`config.mk`:
```
export PLATFORM = asap7
export DESIGN_NAME = countdown_sequencer_flat
export DESIGN_NICKNAME = d
export VERILOG_FILES = /design/src/rtl/countdown_sequencer_if.sv /design/src/rtl/countdown_sequencer.sv /design/src/flat_wrapper.sv
export SDC_FILE = /design/constraint.sdc
export NUM_CORES = 1
export LEC_CHECK = 0
export ABC_AREA = 0
export BUFFER_PORTS_ARGS = -buffer_cell BUFx2_ASAP7_75t_R
export CORE_MARGIN = 1
export CORE_UTILIZATION = 40
export CORNER = TC
export DETAILED_ROUTE_END_ITERATION = 16
export GPL_ROUTABILITY_DRIVEN = 0
export HOLD_SLACK_MARGIN = 6.0
export PLACE_DENSITY_LB_ADDON = 0.15
export SETUP_SLACK_MARGIN = 30.0
export SKIP_CTS_REPAIR_TIMING = 1
export SLEW_MARGIN = 15
export SYNTH_ARGS = -nofsm -noshare
export SYNTH_HDL_FRONTEND = slang
export SYNTH_SLANG_ARGS = --single-unit
```
`constraint.sdc`:
```
# times in ps, capacitances in fF
create_clock -name clk -period 503 [get_ports clk]
set_clock_uncertainty 20 [all_clocks]
set_input_delay 50.3 -clock clk [delete_from_list [all_inputs] [get_ports clk]]
set_output_delay 50.3 -clock clk [all_outputs]
set_load 2 [all_outputs]
```
`src/rtl/countdown_sequencer_if.sv`:
```
// Request channel of the countdown sequencer: valid/ready handshake
// carrying the start value, repeat flag and prescale for one countdown.
interface countdown_sequencer_if #(
    parameter int PRESCALE_W = 4
);
    logic                  req_valid;
    logic                  req_ready;
    logic [2:0]            req_value;
    logic                  req_repeat;
    logic [PRESCALE_W-1:0] req_prescale;

    modport master (
        output req_valid,
        output req_value,
        output req_repeat,
        output req_prescale,
        input  req_ready
    );

    modport slave (
        input  req_valid,
        input  req_value,
        input  req_repeat,
        input  req_prescale,
        output req_ready
    );
endinterface

```
`src/rtl/countdown_sequencer.sv`:
```
// Controller for the 3-bit loadable down counter: loads it, paces its
// enables through a prescaler, reports expiries and watches for a stuck done.
module countdown_sequencer #(
    parameter int PRESCALE_W = 4,
    parameter int EXP_CNT_W  = 8
) (
    input  logic                 clk,
    input  logic                 reset_n,
    countdown_sequencer_if.slave req,
    input  logic                 cancel,
    input  logic                 err_clr,
    output logic                 cnt_load,
    output logic [2:0]           cnt_count_to,
    output logic                 cnt_count_en,
    input  logic                 cnt_done,
    output logic                 busy,
    output logic                 expire,
    output logic [EXP_CNT_W-1:0] expire_cnt,
    output logic                 err
);

    typedef enum logic [1:0] {
        IDLE,
        LOAD,
        RUN,
        DONE
    } state_t;

    state_t                state_q, state_d;
    logic [2:0]            value_q;
    logic                  repeat_q;
    logic [PRESCALE_W-1:0] presc_q;
    logic [PRESCALE_W-1:0] pc_q;
    logic [3:0]            ecnt_q;
    logic [EXP_CNT_W-1:0]  expire_cnt_q;
    logic                  err_q;

    logic accept;
    logic pc_wrap;
    logic wd_trip;
    logic wd_fire;

    assign accept  = (state_q == IDLE) & req.req_valid;
    assign pc_wrap = (pc_q == presc_q);
    // A healthy counter is done after N+1 enables; one more means it is stuck.
    assign wd_trip = (ecnt_q == ({1'b0, value_q} + 4'd2));
    assign wd_fire = (state_q == RUN) & ~cancel & ~cnt_done & wd_trip;

    always_ff @(posedge clk or negedge reset_n) begin
        if (!reset_n) begin
            state_q <= IDLE;
        end else begin
            state_q <= state_d;
        end
    end

    always_comb begin
        state_d = state_q;
        unique case (state_q)
            IDLE: begin
                if (req.req_valid) state_d = LOAD;
            end
            LOAD: begin
                state_d = cancel ? IDLE : RUN;
            end
            RUN: begin
                if (cancel)        state_d = IDLE;
                else if (cnt_done) state_d = DONE;
                else if (wd_trip)  state_d = IDLE;
            end
            DONE: begin
                state_d = (repeat_q & ~cancel) ? LOAD : IDLE;
            end
        endcase
    end

    always_comb begin
        req.req_ready = 1'b0;
        busy          = 1'b1;
        cnt_load      = 1'b0;
        cnt_count_to  = '0;
        cnt_count_en  = 1'b0;
        expire        = 1'b0;
        unique case (state_q)
            IDLE: begin
                req.req_ready = 1'b1;
                busy          = 1'b0;
            end
            LOAD: begin
                cnt_load     = 1'b1;
                cnt_count_to = value_q;
            end
            RUN: begin
                cnt_count_en = pc_wrap & ~cnt_done & ~cancel & ~wd_trip;
            end
            DONE: begin
                expire = ~cancel;
            end
        endcase
    end

    always_ff @(posedge clk or negedge reset_n) begin
        if (!reset_n) begin
            value_q      <= '0;
            repeat_q     <= 1'b0;
            presc_q      <= '0;
            pc_q         <= '0;
            ecnt_q       <= '0;
            expire_cnt_q <= '0;
            err_q        <= 1'b0;
        end else begin
            if (accept) begin
                value_q  <= req.req_value;
                repeat_q <= req.req_repeat;
                presc_q  <= req.req_prescale;
            end
            if (state_q == LOAD) begin
                pc_q   <= '0;
                ecnt_q <= '0;
            end else if (state_q == RUN) begin
                pc_q <= pc_wrap ? '0 : pc_q + PRESCALE_W'(1);
                if (cnt_count_en) ecnt_q <= ecnt_q + 4'd1;
            end
            if (expire && (expire_cnt_q != '1)) begin
                expire_cnt_q <= expire_cnt_q + EXP_CNT_W'(1);
            end
            if (wd_fire)      err_q <= 1'b1;
            else if (err_clr) err_q <= 1'b0;
        end
    end

    assign expire_cnt = expire_cnt_q;
    assign err        = err_q;

endmodule

```
`src/flat_wrapper.sv`:
```
// flat-port wrapper written by rule: the top's interface ports become plain ports
module countdown_sequencer_flat 
#(
    parameter int PRESCALE_W = 4,
    parameter int EXP_CNT_W  = 8
)
  (clk, reset_n, cancel, err_clr, cnt_load, cnt_count_to, cnt_count_en, cnt_done, busy, expire, expire_cnt, err, req_req_valid, req_req_value, req_req_repeat, req_req_prescale, req_req_ready);
  countdown_sequencer_if #(.PRESCALE_W(PRESCALE_W)) req_i ();
  input  logic clk;
  input  logic reset_n;
  input  logic cancel;
  input  logic err_clr;
  output logic cnt_load;
  output logic [2:0] cnt_count_to;
  output logic cnt_count_en;
  input  logic cnt_done;
  output logic busy;
  output logic expire;
  output logic [EXP_CNT_W-1:0] expire_cnt;
  output logic err;
  input wire logic [$bits(req_i.req_valid)-1:0] req_req_valid;
  input wire logic [$bits(req_i.req_value)-1:0] req_req_value;
  input wire logic [$bits(req_i.req_repeat)-1:0] req_req_repeat;
  input wire logic [$bits(req_i.req_prescale)-1:0] req_req_prescale;
  output wire logic [$bits(req_i.req_ready)-1:0] req_req_ready;
  assign req_i.req_valid = req_req_valid;
  assign req_i.req_value = req_req_value;
  assign req_i.req_repeat = req_req_repeat;
  assign req_i.req_prescale = req_req_prescale;
  assign req_req_ready = req_i.req_ready;
  countdown_sequencer #(.PRESCALE_W(PRESCALE_W), .EXP_CNT_W(EXP_CNT_W)) u_core (.clk(clk), .reset_n(reset_n), .req(req_i), .cancel(cancel), .err_clr(err_clr), .cnt_load(cnt_load), .cnt_count_to(cnt_count_to), .cnt_count_en(cnt_count_en), .cnt_done(cnt_done), .busy(busy), .expire(expire), .expire_cnt(expire_cnt), .err(err));
endmodule
```
`asap7_excerpts/config.mk`:
```
# Some lines of asap7/config.mk
# The design's config.mk overrides what is set with ?=.
export DONT_USE_CELLS          = *x1p*_ASAP7* *xp*_ASAP7*
export DONT_USE_CELLS          += SDF* ICG*
export MIN_ROUTING_LAYER       ?= M2
export MIN_CLK_ROUTING_LAYER   ?= M4
export MAX_ROUTING_LAYER       ?= M7
```
`asap7_excerpts/tech.lef`:
```
# Some lines of asap7/lef/asap7_tech_1x_201209.lef
LAYER M1
  TYPE ROUTING ;
  DIRECTION VERTICAL ;
  PITCH 0.036 ;
  WIDTH 0.018 ;
END M1
LAYER M2
  TYPE ROUTING ;
  DIRECTION HORIZONTAL ;
  WIDTH 0.018 ;
  PITCH 0.045 0.036 ;
END M2
LAYER M3
  TYPE ROUTING ;
  DIRECTION VERTICAL ;
  PITCH 0.036 ;
  WIDTH 0.018 ;
END M3
LAYER M4
  TYPE ROUTING ;
  DIRECTION HORIZONTAL ;
  PITCH 0.048 ;
  WIDTH 0.024 ;
END M4
LAYER M5
  TYPE ROUTING ;
  DIRECTION VERTICAL ;
  PITCH 0.048 ;
  WIDTH 0.024 ;
END M5
LAYER M6
  TYPE ROUTING ;
  DIRECTION HORIZONTAL ;
  PITCH 0.064 ;
  WIDTH 0.032 ;
END M6
LAYER M7
  TYPE ROUTING ;
  DIRECTION VERTICAL ;
  PITCH 0.064 ;
  WIDTH 0.032 ;
  TYPE ROUTING ;
  DIRECTION VERTICAL ;
END M7
# Some lines of asap7/lef/asap7sc7p5t_28_R_1x_220121a.lef
SITE asap7sc7p5t
  CLASS CORE ;
  SIZE 0.054 BY 0.270 ;
END asap7sc7p5t
```
`asap7_excerpts/setRC.tcl`:
```
# Some lines of asap7/setRC.tcl
# kohm/um and fF/um, for estimates until the routed wires are extracted.
set_layer_rc -layer M2 -resistance 4.62311E-02 -capacitance 1.84542E-01
set_layer_rc -layer M3 -resistance 3.63251E-02 -capacitance 1.53955E-01
set_layer_rc -layer M4 -resistance 2.03083E-02 -capacitance 1.89434E-01
set_layer_rc -layer M5 -resistance 1.93005E-02 -capacitance 1.71593E-01
set_layer_rc -layer M6 -resistance 1.18619E-02 -capacitance 1.76146E-01
set_layer_rc -layer M7 -resistance 1.25311E-02 -capacitance 1.47030E-01
set_wire_rc -signal -resistance 3.23151E-02 -capacitance 1.73323E-01
set_wire_rc -clock -resistance 5.13971E-02 -capacitance 1.44549E-01
```
`asap7_excerpts/cells.lib`:
```
/* An excerpt, not the whole library; the values are those that the flow read. It holds, for a
   selection of cell families, the type with the most instances after synthesis (run 1). Some cells
   of the worst setup path after synthesis (run 1) are included. Some of that path's arcs have their
   delay table, in full. Further tables are examples, with their first few index points only. Units
   and nominal conditions, the same in each file, are given once. Other cells, attributes and tables
   are omitted. */
/* asap7/lib/NLDM/asap7sc7p5t_AO_RVT_TT_nldm_211120.lib.gz */
library (asap7sc7p5t_AO_RVT_TT_nldm_211120) {
  delay_model : table_lookup;
  capacitive_load_unit (1,ff);
  leakage_power_unit : "1pW";
  time_unit : "1ps";
  voltage_unit : "1V";
  nom_temperature : 25;
  nom_voltage : 0.7;
  operating_conditions (PVT_0P7V_25C) {
    process : 1;
    temperature : 25;
    voltage : 0.7;
  }
  cell (AO21x1_ASAP7_75t_R) {
    area : 0.08748;
    leakage_power () {
      value : 121.333;
    }
    pin (Y) {
      direction : output;
      function : "(A1 * A2) + (B)";
    }
    pin (A1) {
      direction : input;
      capacitance : 0.556025;
      rise_capacitance : 0.556025;
      fall_capacitance : 0.547479;
    }
    pin (A2) {
      direction : input;
      capacitance : 0.57002;
      rise_capacitance : 0.57002;
      fall_capacitance : 0.56961;
    }
    pin (B) {
      direction : input;
      capacitance : 0.570737;
      rise_capacitance : 0.56451;
      fall_capacitance : 0.570737;
    }
  }
}
/* asap7/lib/NLDM/asap7sc7p5t_INVBUF_RVT_TT_nldm_220122.lib.gz */
library (asap7sc7p5t_INVBUF_RVT_TT_nldm_211120) {
  cell (INVx1_ASAP7_75t_R) {
    area : 0.04374;
    leakage_power () {
      value : 51.1588;
    }
    pin (Y) {
      direction : output;
      function : "!A";
    }
    pin (A) {
      direction : input;
      capacitance : 0.619928;
      rise_capacitance : 0.619928;
      fall_capacitance : 0.619647;
    }
  }
}
/* asap7/lib/NLDM/asap7sc7p5t_OA_RVT_TT_nldm_211120.lib.gz */
library (asap7sc7p5t_OA_RVT_TT_nldm_211120) {
  cell (OA21x2_ASAP7_75t_R) {
    area : 0.10206;
    leakage_power () {
      value : 177.822;
    }
    pin (Y) {
      direction : output;
      function : "(A1 * B) + (A2 * B)";
    }
    pin (A1) {
      direction : input;
      capacitance : 0.554684;
      rise_capacitance : 0.547145;
      fall_capacitance : 0.554684;
    }
    pin (A2) {
      direction : input;
      capacitance : 0.584891;
      rise_capacitance : 0.583924;
      fall_capacitance : 0.584891;
    }
    pin (B) {
      direction : input;
      capacitance : 0.572654;
      rise_capacitance : 0.572654;
      fall_capacitance : 0.565111;
    }
  }
}
/* asap7/lib/NLDM/asap7sc7p5t_SEQ_RVT_TT_nldm_220123.lib */
library (asap7sc7p5t_SEQ_RVT_TT_nldm_220123) {
  power_lut_template (passive_power_template_7x1) {
    variable_1 : input_transition_time;
  }
  cell (DFFASRHQNx1_ASAP7_75t_R) {
    area : 0.37908;
    leakage_power () {
      value : 288.555;
    }
    pin (QN) {
      direction : output;
      function : "IQN";
    }
    pin (CLK) {
      direction : input;
      capacitance : 0.462899;
      rise_capacitance : 0.462899;
      fall_capacitance : 0.461096;
      internal_power () {
        when : "(!D * !RESETN * !SETN * !QN)";
        rise_power (passive_power_template_7x1) {
          index_1 ("5, 10, 20");
          values ( \
            "0.267014, 0.264108, 0.259228" \
          );
        }
      }
    }
    pin (D) {
      direction : input;
      capacitance : 0.561679;
      rise_capacitance : 0.561679;
      fall_capacitance : 0.558755;
    }
    pin (RESETN) {
      direction : input;
      capacitance : 0.73979;
      rise_capacitance : 0.73979;
      fall_capacitance : 0.737324;
    }
    pin (SETN) {
      direction : input;
      capacitance : 1.07945;
      rise_capacitance : 1.07724;
      fall_capacitance : 1.07945;
    }
    ff (IQN,IQNN) {
      clear : "!SETN";
      clocked_on : "CLK";
      next_state : "!D";
      preset : "!RESETN";
    }
  }
}
/* asap7/lib/NLDM/asap7sc7p5t_SIMPLE_RVT_TT_nldm_211120.lib.gz */
library (asap7sc7p5t_SIMPLE_RVT_TT_nldm_211120) {
  lu_table_template (delay_template_7x7_x1) {
    variable_1 : input_net_transition;
    variable_2 : total_output_net_capacitance;
  }
  cell (NAND2x1_ASAP7_75t_R) {
    area : 0.08748;
    pin (Y) {
      direction : output;
      function : "(!A) + (!B)";
      timing () {
        related_pin : "B";
        timing_sense : negative_unate;
        timing_type : combinational;
        cell_rise (delay_template_7x7_x1) {
          index_1 ("5, 10, 20, 40, 80, 160, 320");
          index_2 ("0.72, 1.44, 2.88, 5.76, 11.52, 23.04, 46.08");
          values ( \
            "8.419, 11.4826, 17.3441, 28.825, 51.5979, 97.0323, 187.847", \
            "10.162, 13.1686, 19.0423, 30.5922, 53.3917, 98.8044, 189.635", \
            "13.3084, 16.7799, 22.6515, 34.1504, 57.0868, 102.469, 193.251", \
            "17.7759, 22.5123, 29.8862, 41.8162, 64.6018, 110.272, 200.694", \
            "24.1527, 30.6965, 40.686, 55.8825, 79.3889, 124.63, 215.237", \
            "33.4962, 42.2914, 56.0224, 77.1194, 108.249, 155.287, 246.146", \
            "47.5216, 58.9688, 78.0247, 106.629, 149.89, 212.137, 307.112" \
          );
        }
      }
    }
    pin (A) {
      direction : input;
      capacitance : 0.990183;
      rise_capacitance : 0.990183;
      fall_capacitance : 0.953971;
    }
    pin (B) {
      direction : input;
      capacitance : 0.990331;
      rise_capacitance : 0.988843;
      fall_capacitance : 0.990331;
    }
  }
  cell (NOR2x1_ASAP7_75t_R) {
    area : 0.08748;
    leakage_power () {
      value : 82.0628;
    }
    pin (Y) {
      direction : output;
      function : "(!A * !B)";
    }
    pin (A) {
      direction : input;
      capacitance : 1.00136;
      rise_capacitance : 0.963743;
      fall_capacitance : 1.00136;
    }
    pin (B) {
      direction : input;
      capacitance : 1.01718;
      rise_capacitance : 1.01718;
      fall_capacitance : 1.01471;
    }
  }
  cell (OR5x1_ASAP7_75t_R) {
    area : 0.11664;
    pin (Y) {
      direction : output;
      function : "(A) + (B) + (C) + (D) + (E)";
      timing () {
        related_pin : "E";
        timing_sense : positive_unate;
        timing_type : combinational;
        cell_fall (delay_template_7x7_x1) {
          index_1 ("5, 10, 20, 40, 80, 160, 320");
          index_2 ("0.72, 1.44, 2.88, 5.76, 11.52, 23.04, 46.08");
          values ( \
            "45.4282, 49.9858, 57.2298, 69.0952, 89.6148, 127.793, 202.651", \
            "46.5301, 51.051, 58.3369, 70.1981, 90.7104, 128.885, 203.747", \
            "48.4148, 52.9409, 60.2208, 72.0801, 92.6114, 130.787, 205.631", \
            "51.6454, 56.1852, 63.4548, 75.3126, 95.836, 134.026, 208.878", \
            "56.4926, 61.1164, 68.4875, 80.4544, 101.062, 139.182, 214.048", \
            "62.7173, 67.5539, 75.1443, 87.3886, 108.389, 146.953, 221.826", \
            "71.0968, 76.2651, 84.3625, 97.1768, 118.579, 157.382, 232.573" \
          );
        }
      }
    }
    pin (A) {
      direction : input;
      capacitance : 0.516661;
      rise_capacitance : 0.516661;
      fall_capacitance : 0.515297;
    }
    pin (B) {
      direction : input;
      capacitance : 0.469667;
      rise_capacitance : 0.458156;
      fall_capacitance : 0.469667;
    }
    pin (C) {
      direction : input;
      capacitance : 0.468006;
      rise_capacitance : 0.456165;
      fall_capacitance : 0.468006;
    }
    pin (D) {
      direction : input;
      capacitance : 0.468636;
      rise_capacitance : 0.457041;
      fall_capacitance : 0.468636;
    }
    pin (E) {
      direction : input;
      capacitance : 0.505944;
      rise_capacitance : 0.493509;
      fall_capacitance : 0.505944;
    }
  }
}
```
# Word level (Yosys, flattened, before mapping)
# Cells that the tools add are included.
# W data, S select, Z words.
# totals
ff_bits	27
latch_bits	0
inputBits	14
mem_count	0
ramBits	0
word_cells	59
output_inout_bits	17
romBits	0
# classes
order_cmp	0
n_reduce_logical	7
n_bitwise	11
n_mul	0
div	0
eq_ne	8
mux	21
shifts	0
n_addsub	4
# ops
op	n
$mux W4	6
$mux W2	5
$add A4 B1 Y4 const B	2
$add A8 B1 Y8 const B	1
$and A1 B1 Y1	8
$eq A4 B4 Y1	2
$mux W1	8
$ne A8 B8 Y1 const B	1
$pmux W2 S4	1
$reduce_bool A2 Y1	3
$add A3 B2 Y4 const B	1
$eq A2 B2 Y1 const B	2
$ne A4 B3 Y1 const B	1
$reduce_and A2 Y1	2
$mux W3	1
$not A1 Y1	3
$eq A2 B1 Y1 const B	1
$logic_not A2 Y1	1
$ne A2 B2 Y1 const B	1
$logic_and A1 B1 Y1	1

# Longest topological paths before layout
# Gate-level depths: netlist (run 1).
# logic_depth
ltp_word	8
depth_mapped	6
mapped_depth_nobuf	5

# Worst setup path after synthesis (run 1)
# No wires, ideal clock.
# synth_timing
kind	register to register
start	register u_core.expire_cnt_q[1] (netlist: u_core.expire_cnt[1])
end	register u_core.expire_cnt_q[2] (netlist: u_core.expire_cnt[2])
setup_time_ps	26.8
arrival_time_ps	249.4
setup_slack_ps	206.8
stages_incl_launch_ff	6
required_ps	456.2
n_path_buf	0
period_less_slack_ps	296.2
cell_sequence	DFFASRHQNx1 -> OR5x1 -> OR4x1 -> NAND2x1 -> OR3x1 -> XNOR2x1
# synth_between
elab_chain_len	2
word_cells_on_any_way	3
classes_between	1 x add/sub; 1 x eq/ne; 1 x reduce/logical
# synth_lines
element	line	rtl
start: declaration	countdown_sequencer.sv:35	logic [EXP_CNT_W-1:0] expire_cnt_q;
start signal: assignment	countdown_sequencer.sv:125	expire_cnt_q <= expire_cnt_q + EXP_CNT_W'(1);
parallel branches: the longest is 2 deep, another holds $add A8 B1 Y8	n/a	
# Parallel ways; which one is timed is not known.
# A chain may end at the register's enable or synchronous reset.

# Worst setup path in the final report (run 1)
# layout_timing
start	register u_core.state_q[0]
end	output port cnt_count_en
# layout_between
elab_chain_len	2
# layout_lines
element	line	rtl
start: declaration	countdown_sequencer.sv:29	state_t state_q, state_d;
start signal: assignment	countdown_sequencer.sv:53	state_q <= state_d;
$eq A2 B2 Y1	countdown_sequencer.sv:84	unique case (state_q)
$mux W1	countdown_sequencer.sv:84	
end: declaration	flat_wrapper.sv:15	output logic cnt_count_en;
# Every way passes these cells.

# The excerpt's cells in the synthesized netlist (run 1)
# synth_cell_usage
cell	n	total_area_um2
DFFASRHQNx1	27	10.235
INVx1	27	1.181
AO21x1	14	1.225
NOR2x1	12	1.050
OA21x2	11	1.123
NAND2x1	7	0.612
OR5x1	1	0.117
other types (24)	68	7.523
total	167	23.066

# Worst setup path after synthesis (run 1), arc by arc
# No wires, ideal clock.
# synth_launch
kind	register to register
launch_clock_arrival_ps	0.0
# synth_path_arcs
cell	arc	edge_in_out	in_slew_ps	fanout	load_fF	arc_delay_ps
DFFASRHQNx1	CLK to QN	rise to fall	0.0	5	3.48	68.3
OR5x1	E to Y	fall to fall	42.0	4	2.63	62.4
OR4x1	D to Y	fall to fall	29.9	1	0.99	42.8
NAND2x1	B to Y	fall to rise	16.3	5	3.60	24.2
OR3x1	C to Y	rise to rise	39.5	2	2.03	29.1
XNOR2x1	B to Y	rise to rise	21.4	1	0.56	22.6
# synth_path_end
arrival_time_ps	249.4
required_ps	456.2
setup_slack_ps	206.8

==> key figures, run 1 <==
Power
  – Seq pwr share: 42.1%
  – Sw Ratio: 40.7%
  – P_int: 145 uW
  – Combinational cell fraction of total power: 46.9%
  – Leakage Power: 19.7 nW
  – Switching pwr: 99.5 uW
  – VDD IR max: 1.70 mV
  – Design Power: 245 uW
  – Clock share of power: 11.0%
  – Pwr Density: 8380 nW/um^2

Clock network
  – Clock-pin slew on the worst setup and hold paths: 46 ps
  – Root Buffer: BUFx2
  – Clock tree buffer depth: 2
  – CTS buffer count: 3
  – CTS tree: done
  – CTS H-Tree Depth: 1
  – Sink Count: 27
  – Clock Latency Late Sink: 52 ps

Placed design
  – Post-DP HPWL: 306 microns
  – I/O Buffers: 30
  – Inst Count DP: 272

Detailed routing
  – Vias per cell: 5.66
  – DR vias: 1664
  – Routed len/inst: 1.37 microns
  – DR WL M3: 187 microns
  – WL M2: 170 microns
  – ANT nets after route: 0
  – DR pass1 iterations: 2
  – Drt total wl: 403 microns
  – M4 WL post-DR: 28 microns
  – 1st-iter DRT viols: 11
  – Post-route DRC: 0

Worst hold path
  – HP Class: in -> async

Timing
  – Fin crit period: 393 ps
  – Worst slew pin tran: 145 ps
  – Worst slew margin: 54.6%
  – Period utilization: 78.1%
  – RSZ-0062 raised after global routing: false
  – Max Freq: 2540 MHz
  – Final slew viol count: 0
  – Final setup vio count: 0
  – Final Hold Viols: 0
  – Setup TNS: 0 ps

Floorplan
  – Die ar.: 92.0 sq um
  – Core Rows: 27
  – Initial Utilization: 41.9%
  – Core area: 55.1 sq um
  – I/O pins: 31
  – Die height: 9.59 microns
  – Die Width: 9.59 microns

Yosys
  – Area leader, netlist: DFFASRHQNx1
  – Synth Area per Inst: 0.138 sq um
  – FF+latch count, synth: 27
  – Yosys top cell area share: 44.4%
  – Synth top area cells: DFFASRHQNx1 (44%), AO21x1 (5.3%), INVx1 (5.1%)
  – Synth warn: 1
  – Cells after Synth: 167
  – Netlist area before placement: 23.1 sq um
  – Netlist cell types: 31
  – Register area share after synthesis: 44.4%

Cells and area
  – Nets@finish: 255
  – Final Util: 53.0%
  – Synth-to-layout area growth: 26.5%
  – Diode count: 0
  – Layout fillers: 336
  – Non-Filler Instances: 294
  – Share of cells above drive strength 1: 34.6%

GRT
  – Pin count of the biggest net entering global routing: 28
  – Vias in the first global route: 1444
  – Gr usage total: 5.54%
  – Global-route wire length before repair: 645 microns
  – Grt ovf: 0

Setup path
  – Crit path DAT: 323 ps
  – Worst setup SP type: register
  – Critical Setup Path Class: reg -> out
  – Flop-to-flop setup slack: 166 ps
  – Worst EP required: 433 ps
  – Worst Setup End Kind: output port
  – Crit-path max FO: 12

Job
  – # Max-Cap Violations: 0

Status
  – Outcome: completed
==> path summary, 6_finish.rpt <==
check / from / end / depth (start not counted)
setup reg to reg: u_core.state_q[0]$_DFFE_PN0P_ / u_core.ecnt_q[2]$_DFFE_PN0P_ / 5
hold / removal: reset_n / u_core.ecnt_q[3]$_DFFE_PN0P_ / 2
min in group clk: req_req_value[1] / u_core.value_q[1]$_DFFE_PN0P_ / 3
max in group asynchronous: reset_n / u_core.pc_q[2]$_DFFE_PN0P_ / 2
setup / recovery: u_core.state_q[0]$_DFFE_PN0P_ / cnt_count_en / 5
hold reg to reg: u_core.expire_cnt[7]$_DFFE_PN0P_ / u_core.expire_cnt[7]$_DFFE_PN0P_ / 1
==> synthesized netlist by cell type, drive strengths merged <==
cell type / n
OR2: 3
NOR3: 1
AO32: 2
AND2: 5
XOR2: 5
OR4: 7
NOR2: 12
INV: 28
OAI22: 1
OR5: 1
AO21: 14
OR3: 6
XNOR2: 4
OA21: 11
NAND3: 1
AO31: 1
AOI21: 1
OA31: 1
TIEHI: 1
BUF: 5
AND4: 5
DFFASRHQN: 27
NAND2: 7
AND3: 10
AO221: 1
OAI21: 6
AO22: 1
==> metal layers <==
layer	vias up	share of wire, %	GRT usage [%]
M2	892	42	13.1
M5	0	4.0	1.72
M1	679	-	-
M7	-	0	0
M4	24	6.9	1.41
M3	69	46	10.8
M6	0	0	0
==> power groups by stage <==
stage          registers, mW  clock network [mW]  logic (mW)
3_3_place_gp           0.105                   0       0.113
6_report               0.103              0.0268       0.115
2_1_floorplan         0.0972                   0       0.101
4_1_cts                0.103              0.0282       0.113
3_5_place_dp           0.106                   0       0.113
5_1_grt                0.105              0.0296       0.121
==> layout by cell type, fill, tap and decap left out <==
| cell type | count |
|---|---|
| OR3x1 | 6 |
| BUFx2 | 52 |
| NAND3x1 | 1 |
| AO22x1 | 1 |
| AO32x1 | 2 |
| AND3x1 | 10 |
| AO21x1 | 14 |
| NOR2x1 | 12 |
| XOR2x2 | 5 |
| TIEHIx1 | 27 |
| AND4x1 | 5 |
| OA31x2 | 1 |
| OR4x1 | 6 |
| XNOR2x1 | 1 |
| AO31x2 | 1 |
| OR4x2 | 1 |
| AOI21x1 | 1 |
| OAI22x1 | 1 |
| INVx1 | 27 |
| AO221x1 | 1 |
| OA21x2 | 11 |
| OR5x1 | 1 |
| OAI21x1 | 6 |
| INVx2 | 1 |
| NAND2x1 | 7 |
| DFFASRHQNx1 | 27 |
| AND2x2 | 5 |
| NOR3x1 | 1 |
| OR2x2 | 3 |
| XNOR2x2 | 3 |
==> worst max-delay path, stage by stage (launching register included) <==
cell and delay, ps:
DFFASRHQNx1 101, INVx1 41, OR4x1 59, NOR2x1 24
AND2x2 25, BUFx2 20
==> registers in the layout, indices dropped and copies added, names as in the netlist <==
register and cells:
u_core.expire_cnt 8, u_core.repeat_q 1, u_core.state_q 2, u_core.ecnt_q 4, u_core.presc_q 4, u_core.pc_q 4
u_core.err 1, u_core.value_q 3
==> cell type report <==
class	instances	area [sq um]	area share, %
timing repair buffer	48	3.50	12.0
inverter	28	1.24	4.25
multi-input combinational	106	11.2	38.3
tie	27	1.18	4.05
clock buffer	4	0.292	0.999
sequential	27	10.2	35.1
tap	54	1.57	5.39
==> through the flow <==
step | instance area (sq um) | hold slack (ps) | setup WS (ps)
finish | 29.2 | 6.33 | 110
global route | 29.2 | 6.18 | 93.5
CTS | 27.9 | -24.1 | 107
detailed placement | 27.6 | 37.2 | 175
global placement | 27.6 | 37.1 | 176
floorplan | 24.2 | 9.14 | 207
==> cell families (layout without fill, tap and decap cells) <==
| group | after synthesis | in the layout | share of synthesized area (%) |
|---|---|---|---|
| AO/OA/AOI/OAI | 39 | 39 | 18.5 |
| buffers and inverters | 33 | 80 | 7.02 |
| XOR/XNOR | 9 | 9 | 6.32 |
| other | 1 | 27 | 0.190 |
| flip-flops | 27 | 27 | 44.4 |
| AND/OR/NAND/NOR | 58 | 58 | 23.6 |
(Power assumes the default switching activity.)
==> inputs of run 2 (changes only) <==
Settings changed: ABC_AREA 0 to 1.
Clock period 503 ps to 400 ps, I/O delays scaled along.
==> key figures, run 2 <==
Status
  – Outcome: completed

Detailed routing
  – Routed len/inst: 1.34 microns
  – ANT nets after route: 0
  – M4 WL post-DR: 29 microns
  – Drt total wl: 423 microns
  – 1st-iter DRT viols: 12
  – DR pass1 iterations: 2
  – Post-route DRC: 0
  – DR WL M3: 191 microns
  – WL M2: 185 microns
  – Vias per cell: 5.27
  – DR vias: 1666

Clock network
  – Clock Latency Late Sink: 52 ps
  – Clock-pin slew on the worst setup and hold paths: 45 ps
  – CTS tree: done
  – CTS H-Tree Depth: 1
  – Clock tree buffer depth: 2
  – CTS buffer count: 3
  – Root Buffer: BUFx2
  – Sink Count: 27

Timing
  – Final worst slack: 53.9 ps
  – Worst slew pin tran: 123 ps
  – Fin crit period: 346 ps
  – Final setup vio count: 0
  – Final Hold Viols: 0
  – RSZ-0062 raised after global routing: false
  – Period utilization: 86.5%
  – Setup TNS: 0 ps
  – Final slew viol count: 0
  – Fin Hold WS: 6.24 ps
  – Max Freq: 2890 MHz
  – Worst slew margin: 61.6%

GRT
  – Global-route wire length before repair: 678 microns
  – Gr usage total: 5.40%
  – Vias in the first global route: 1436
  – Grt ovf: 0
  – Pin count of the biggest net entering global routing: 28

Setup path
  – Crit path DAT: 286 ps
  – Worst setup SP type: register
  – Crit-path max FO: 6
  – Worst path max stage delay: 89 ps
  – Worst Setup End Kind: output port
  – Critical path cell sequence: INVx4 > NOR2x2 > AND3x4 > INVx2 > NOR2x2 > NAND2x2 > INVx1 > BUFx2
  – Number of buffers and inverters on the critical path: 4
  – Critical Setup Path Class: reg -> out
  – Top delay family on crit path: flip-flops
  – Slowest stage cell, crit path: DFFASRHQNx1
  – Critical Path Most Common Cell: NOR2x2
  – Worst EP required: 340 ps

Cells and area
  – Multi-input gate area: 12.8 sq um
  – Synth-to-layout area growth: 28.8%
  – Max reg flops: 8
  – Nets@finish: 273
  – Most frequent cells in the layout: BUFx2 (54), DFFASRHQNx1 (27), TIEHIx1 (27)
  – Diode count: 0
  – Commonest non-fill, non-tap cell in the layout: BUFx2
  – Layout fillers: 331
  – Sequential cell area: 10.2 sq um
  – Share of cells above drive strength 1: 45.0%

Yosys
  – Commonest cells post-synth: DFFASRHQNx1 (27), INVx1 (24), NAND2x1 (17), XOR2x2 (14), AND3x1 (9)
  – Ys async rst share: 100%
  – Netlist area before placement: 25.2 sq um
  – Synth warn: 1
  – Primary FF master, synth: DFFASRHQNx1
  – FF+latch count, synth: 27
  – Synth top area cells: DFFASRHQNx1 (41%), XOR2x2 (8.9%), NAND2x1 (5.9%)
  – Cells after Synth: 170
  – Netlist cell types: 29
  – Count leader, synth: DFFASRHQNx1
  – Yosys top cell area share: 40.6%
  – Register area share after synthesis: 40.6%
  – Area leader, netlist: DFFASRHQNx1
  – Synth Area per Inst: 0.148 sq um

Power
  – VDD IR max: 3.08 mV
  – Leakage Power: 24.5 nW
  – Pwr Density: 11800 nW/um^2

Placed design
  – Post-place setup slack: 91.0 ps
  – Post-DP HPWL: 321 microns
  – I/O Buffers: 30

Floorplan
  – I/O pins: 31
  – Die height: 9.93 microns
  – Initial Utilization: 40.8%
  – Die Width: 9.93 microns
  – Core area: 61.7 sq um
  – Core Rows: 29
  – Die ar.: 98.7 sq um

Worst hold path
  – HP Class: in -> reg

Job
  – # Max-Cap Violations: 0
==> run 2: cell count changes after synthesis, moves of 4 or more <==
| cell | delta |
|---|---|
| AND4x1 | -5 |
| AO21x1 | -6 |
| AOI21x1 | +5 |
| NAND2x1 | +10 |
| NOR2x1 | -5 |
| NOR2x2 | +8 |
| OA21x2 | -4 |
| OR4x1 | -5 |
| XOR2x2 | +9 |
==> run 2: worst paths after layout <==
kind | to | slack (ps) | cells after the start | from
max | cnt_count_en | 54 | 8 | u_core.state_q[0]$_DFFE_PN0P_
max in group asynchronous | u_core.ecnt_q[0]$_DFFE_PN0P_ | 319 | 3 | reset_n
min | u_core.state_q[0]$_DFFE_PN0P_ | 6 | 4 | req_req_valid
min in group asynchronous | u_core.ecnt_q[2]$_DFFE_PN0P_ | 8 | 3 | reset_n
min reg2reg | u_core.pc_q[3]$_DFFE_PN0P_ | 46 | 1 | u_core.pc_q[3]$_DFFE_PN0P_
max reg2reg | u_core.ecnt_q[2]$_DFFE_PN0P_ | 106 | 8 | u_core.pc_q[2]$_DFFE_PN0P_
==> run 2: logic make-up (layout without fill, tap and decap cells) <==
family | after synthesis | after routing | share of synthesized area [%]
AOI/OAI and AO/OA | 33 | 33 | 14.4
xor gates and xnor gates | 16 | 16 | 10.2
buffers and inverters | 33 | 95 | 8.28
DFF | 27 | 27 | 40.6
other | 1 | 27 | 0.174
and+or+nand+nor | 60 | 60 | 26.3
==> run 2: area by class of cell <==
cell class / count / share of cell area [%]
clock buffers: 4 / 1.30
inverters: 30 / 4.59
multi-input cells: 109 / 39.5
flip-flops and latches: 27 / 31.6
well taps: 58 / 5.22
tie cells: 27 / 3.64
repair buffers: 61 / 14.2
==> run 2: report_power, final <==
group	switching, mW	internal, mW
Sequential	0.0285	0.0991
Combinational	0.109	0.102
Clock	0.0245	0.0183
==> run 2: metrics by stage <==
stage	cells	instance area (sq um)	power (mW)	util, %
after detailed placement	281	29.6	0.331	47.9
after CTS	285	30.0	0.372	48.6
after global routing	316	32.4	0.398	52.5
after global placement	281	29.6	0.330	47.9
final	316	32.4	0.381	52.5
after floorplan	196	26.3	0.307	-
==> run 2: tightest hold or removal path: cells and delay by family <==
family,cells,cell delay [ps]
buffers and inverters,2,38
and+or+nand+nor,1,13
AOI/OAI and AO/OA,1,9
==> run 2: per-layer routing <==
metal / share of wire [%] / GRT usage [%]
M2: 44 / 13.6
M3: 45 / 9.17
M4: 6.9 / 1.82
M5: 3.8 / 2.11
M6: 0 / 0
M7: 0 / 0
==> inputs of run 3 (changes only) <==
Settings changed: CORE_UTILIZATION 40 to 55.
==> key figures, run 3 (synthesis results as in run 2) <==
Cells and area
  – Max reg flops: 8
  – Most frequent cells in the layout: BUFx2 (55), DFFASRHQNx1 (27), TIEHIx1 (27)
  – Share of cells above drive strength 1: 46.0%
  – Synth-to-layout area growth: 28.8%
  – Diode count: 0
  – Commonest non-fill, non-tap cell in the layout: BUFx2
  – Nets@finish: 278
  – Final Util: 74.8%
  – Layout fillers: 222

Detailed routing
  – ANT nets after route: 0
  – WL M2: 150 microns
  – M4 WL post-DR: 41 microns
  – 1st-iter DRT viols: 33
  – Post-route DRC: 0
  – Drt total wl: 451 microns
  – DR pass1 iterations: 3
  – Routed len/inst: 1.45 microns
  – DR vias: 1751
  – Vias per cell: 5.63
  – DR WL M3: 244 microns

Timing
  – Fin Hold WS: 7.20 ps
  – Fin crit period: 352 ps
  – Period utilization: 88.0%
  – Setup TNS: 0 ps
  – Final slew viol count: 0
  – Worst slew pin tran: 122 ps
  – Worst slew margin: 61.8%
  – Final setup vio count: 0
  – RSZ-0062 raised after global routing: false
  – Max Freq: 2840 MHz
  – Final Hold Viols: 0

GRT
  – Vias in the first global route: 1551
  – Global-route wire length before repair: 694 microns
  – Pin count of the biggest net entering global routing: 28
  – Gr usage total: 7.04%
  – Grt ovf: 0

Setup path
  – Worst Reg-to-Reg Cells: 8
  – Reg2reg end: u_core.ecnt_q[1]$_DFFE_PN0P_
  – Critical path cell sequence: INVx4 > NOR2x2 > AND3x4 > INVx2 > NOR2x2 > NAND2x2 > INVx1 > BUFx2
  – Critical Setup Path Class: reg -> out
  – Slowest stage cell, crit path: DFFASRHQNx1
  – Worst path max stage delay: 87 ps
  – Worst setup SP type: register
  – Flop-to-flop setup slack: 109 ps
  – Worst Setup End Kind: output port
  – Crit path DAT: 292 ps
  – Worst EP required: 340 ps
  – Crit-path max FO: 6
  – Reg2reg start: u_core.pc_q[0]$_DFFE_PN0P_
  – Critical Path Most Common Cell: NOR2x2

Power
  – Leakage Power: 24.9 nW
  – VDD IR max: 2.62 mV
  – Pwr Density: 11900 nW/um^2

Placed design
  – Post-DP HPWL: 336 microns
  – I/O Buffers: 30

Status
  – Outcome: completed

Clock network
  – CTS H-Tree Depth: 1
  – Root Buffer: BUFx2
  – Clock Latency Late Sink: 54 ps
  – Clock tree buffer depth: 2
  – CTS tree: done
  – CTS buffer count: 3
  – Sink Count: 27
  – Clock-pin slew on the worst setup and hold paths: 47 ps

Job
  – # Max-Cap Violations: 0

Floorplan
  – Core Rows: 24
  – Initial Utilization: 58.0%
  – Die height: 8.77 microns
  – I/O pins: 31
  – Core area: 43.4 sq um
  – Die ar.: 76.8 sq um
  – Die Width: 8.77 microns

Worst hold path
  – Hold EP: u_core.state_q[0]$_DFFE_PN0P_
  – Hold depth: 4
  – Hold Path Origin: req_req_valid
  – HP Class: in -> reg
run 3: routing by layer:
layer | vias up | part of all wire [%] | GRT usage (%)
M5 | 0 | 3.1 | 2.92
M7 | - | 0 | 0
M1 | 690 | - | -
M6 | 0 | 0 | 0
M4 | 20 | 9.1 | 1.93
M3 | 96 | 54 | 14.9
M2 | 945 | 33 | 14.4
run 3: power breakdown:
part,switching (mW),total [mW],internal [mW]
Combinational,0.118,0.228,0.110
Clock,0.0254,0.0345,0.00911
Sequential,0.0252,0.124,0.0990
Total,0.169,0.387,0.218
run 3: layout make-up:
class                      count  area (sq um)  area share, %
timing repair buffer          66          5.02           15.5
multi-input combinational    109          12.8           39.5
clock buffer                   3         0.219          0.674
sequential                    27          10.2           31.6
tap                           48          1.40           4.31
clock inverter                 1        0.0875          0.270
tie                           27          1.18           3.64
inverter                      30          1.49           4.58
run 3: how the worst max path moves through the flow:
stage | from | end | slack (ps) | cells past startpoint
2_1_floorplan | u_core.state_q[0]$_DFFE_PN0P_ | cnt_count_en | 123 | 7
3_3_place_gp | u_core.state_q[1]$_DFFE_PN0P_ | cnt_count_en | 95 | 7
3_5_place_dp | u_core.state_q[1]$_DFFE_PN0P_ | cnt_count_en | 87 | 7
4_1_cts | u_core.state_q[1]$_DFFE_PN0P_ | cnt_count_en | 21 | 7
5_1_grt | u_core.state_q[0]$_DFFE_PN0P_ | cnt_count_en | 35 | 8
6_report | u_core.state_q[0]$_DFFE_PN0P_ | cnt_count_en | 48 | 8
run 3: worst max-delay path, delay by kind of cell, from the launching register on:
family	cells	cell delay [ps]
and+or+nand+nor	4	82
buffers and inverters	4	68
DFF	1	87
run 3: per-stage QoR:
stage | instances | total power, mW | worst slack [ps] | cell area [sq um]
2_1_floorplan | 196 | 0.307 | 123 | 26.3
3_3_place_gp | 271 | 0.327 | 94.6 | 29.3
3_5_place_dp | 271 | 0.332 | 87.2 | 29.3
4_1_cts | 275 | 0.365 | 20.9 | 29.6
5_1_grt | 311 | 0.401 | 35.3 | 32.4
6_report | 311 | 0.387 | 47.9 | 32.4
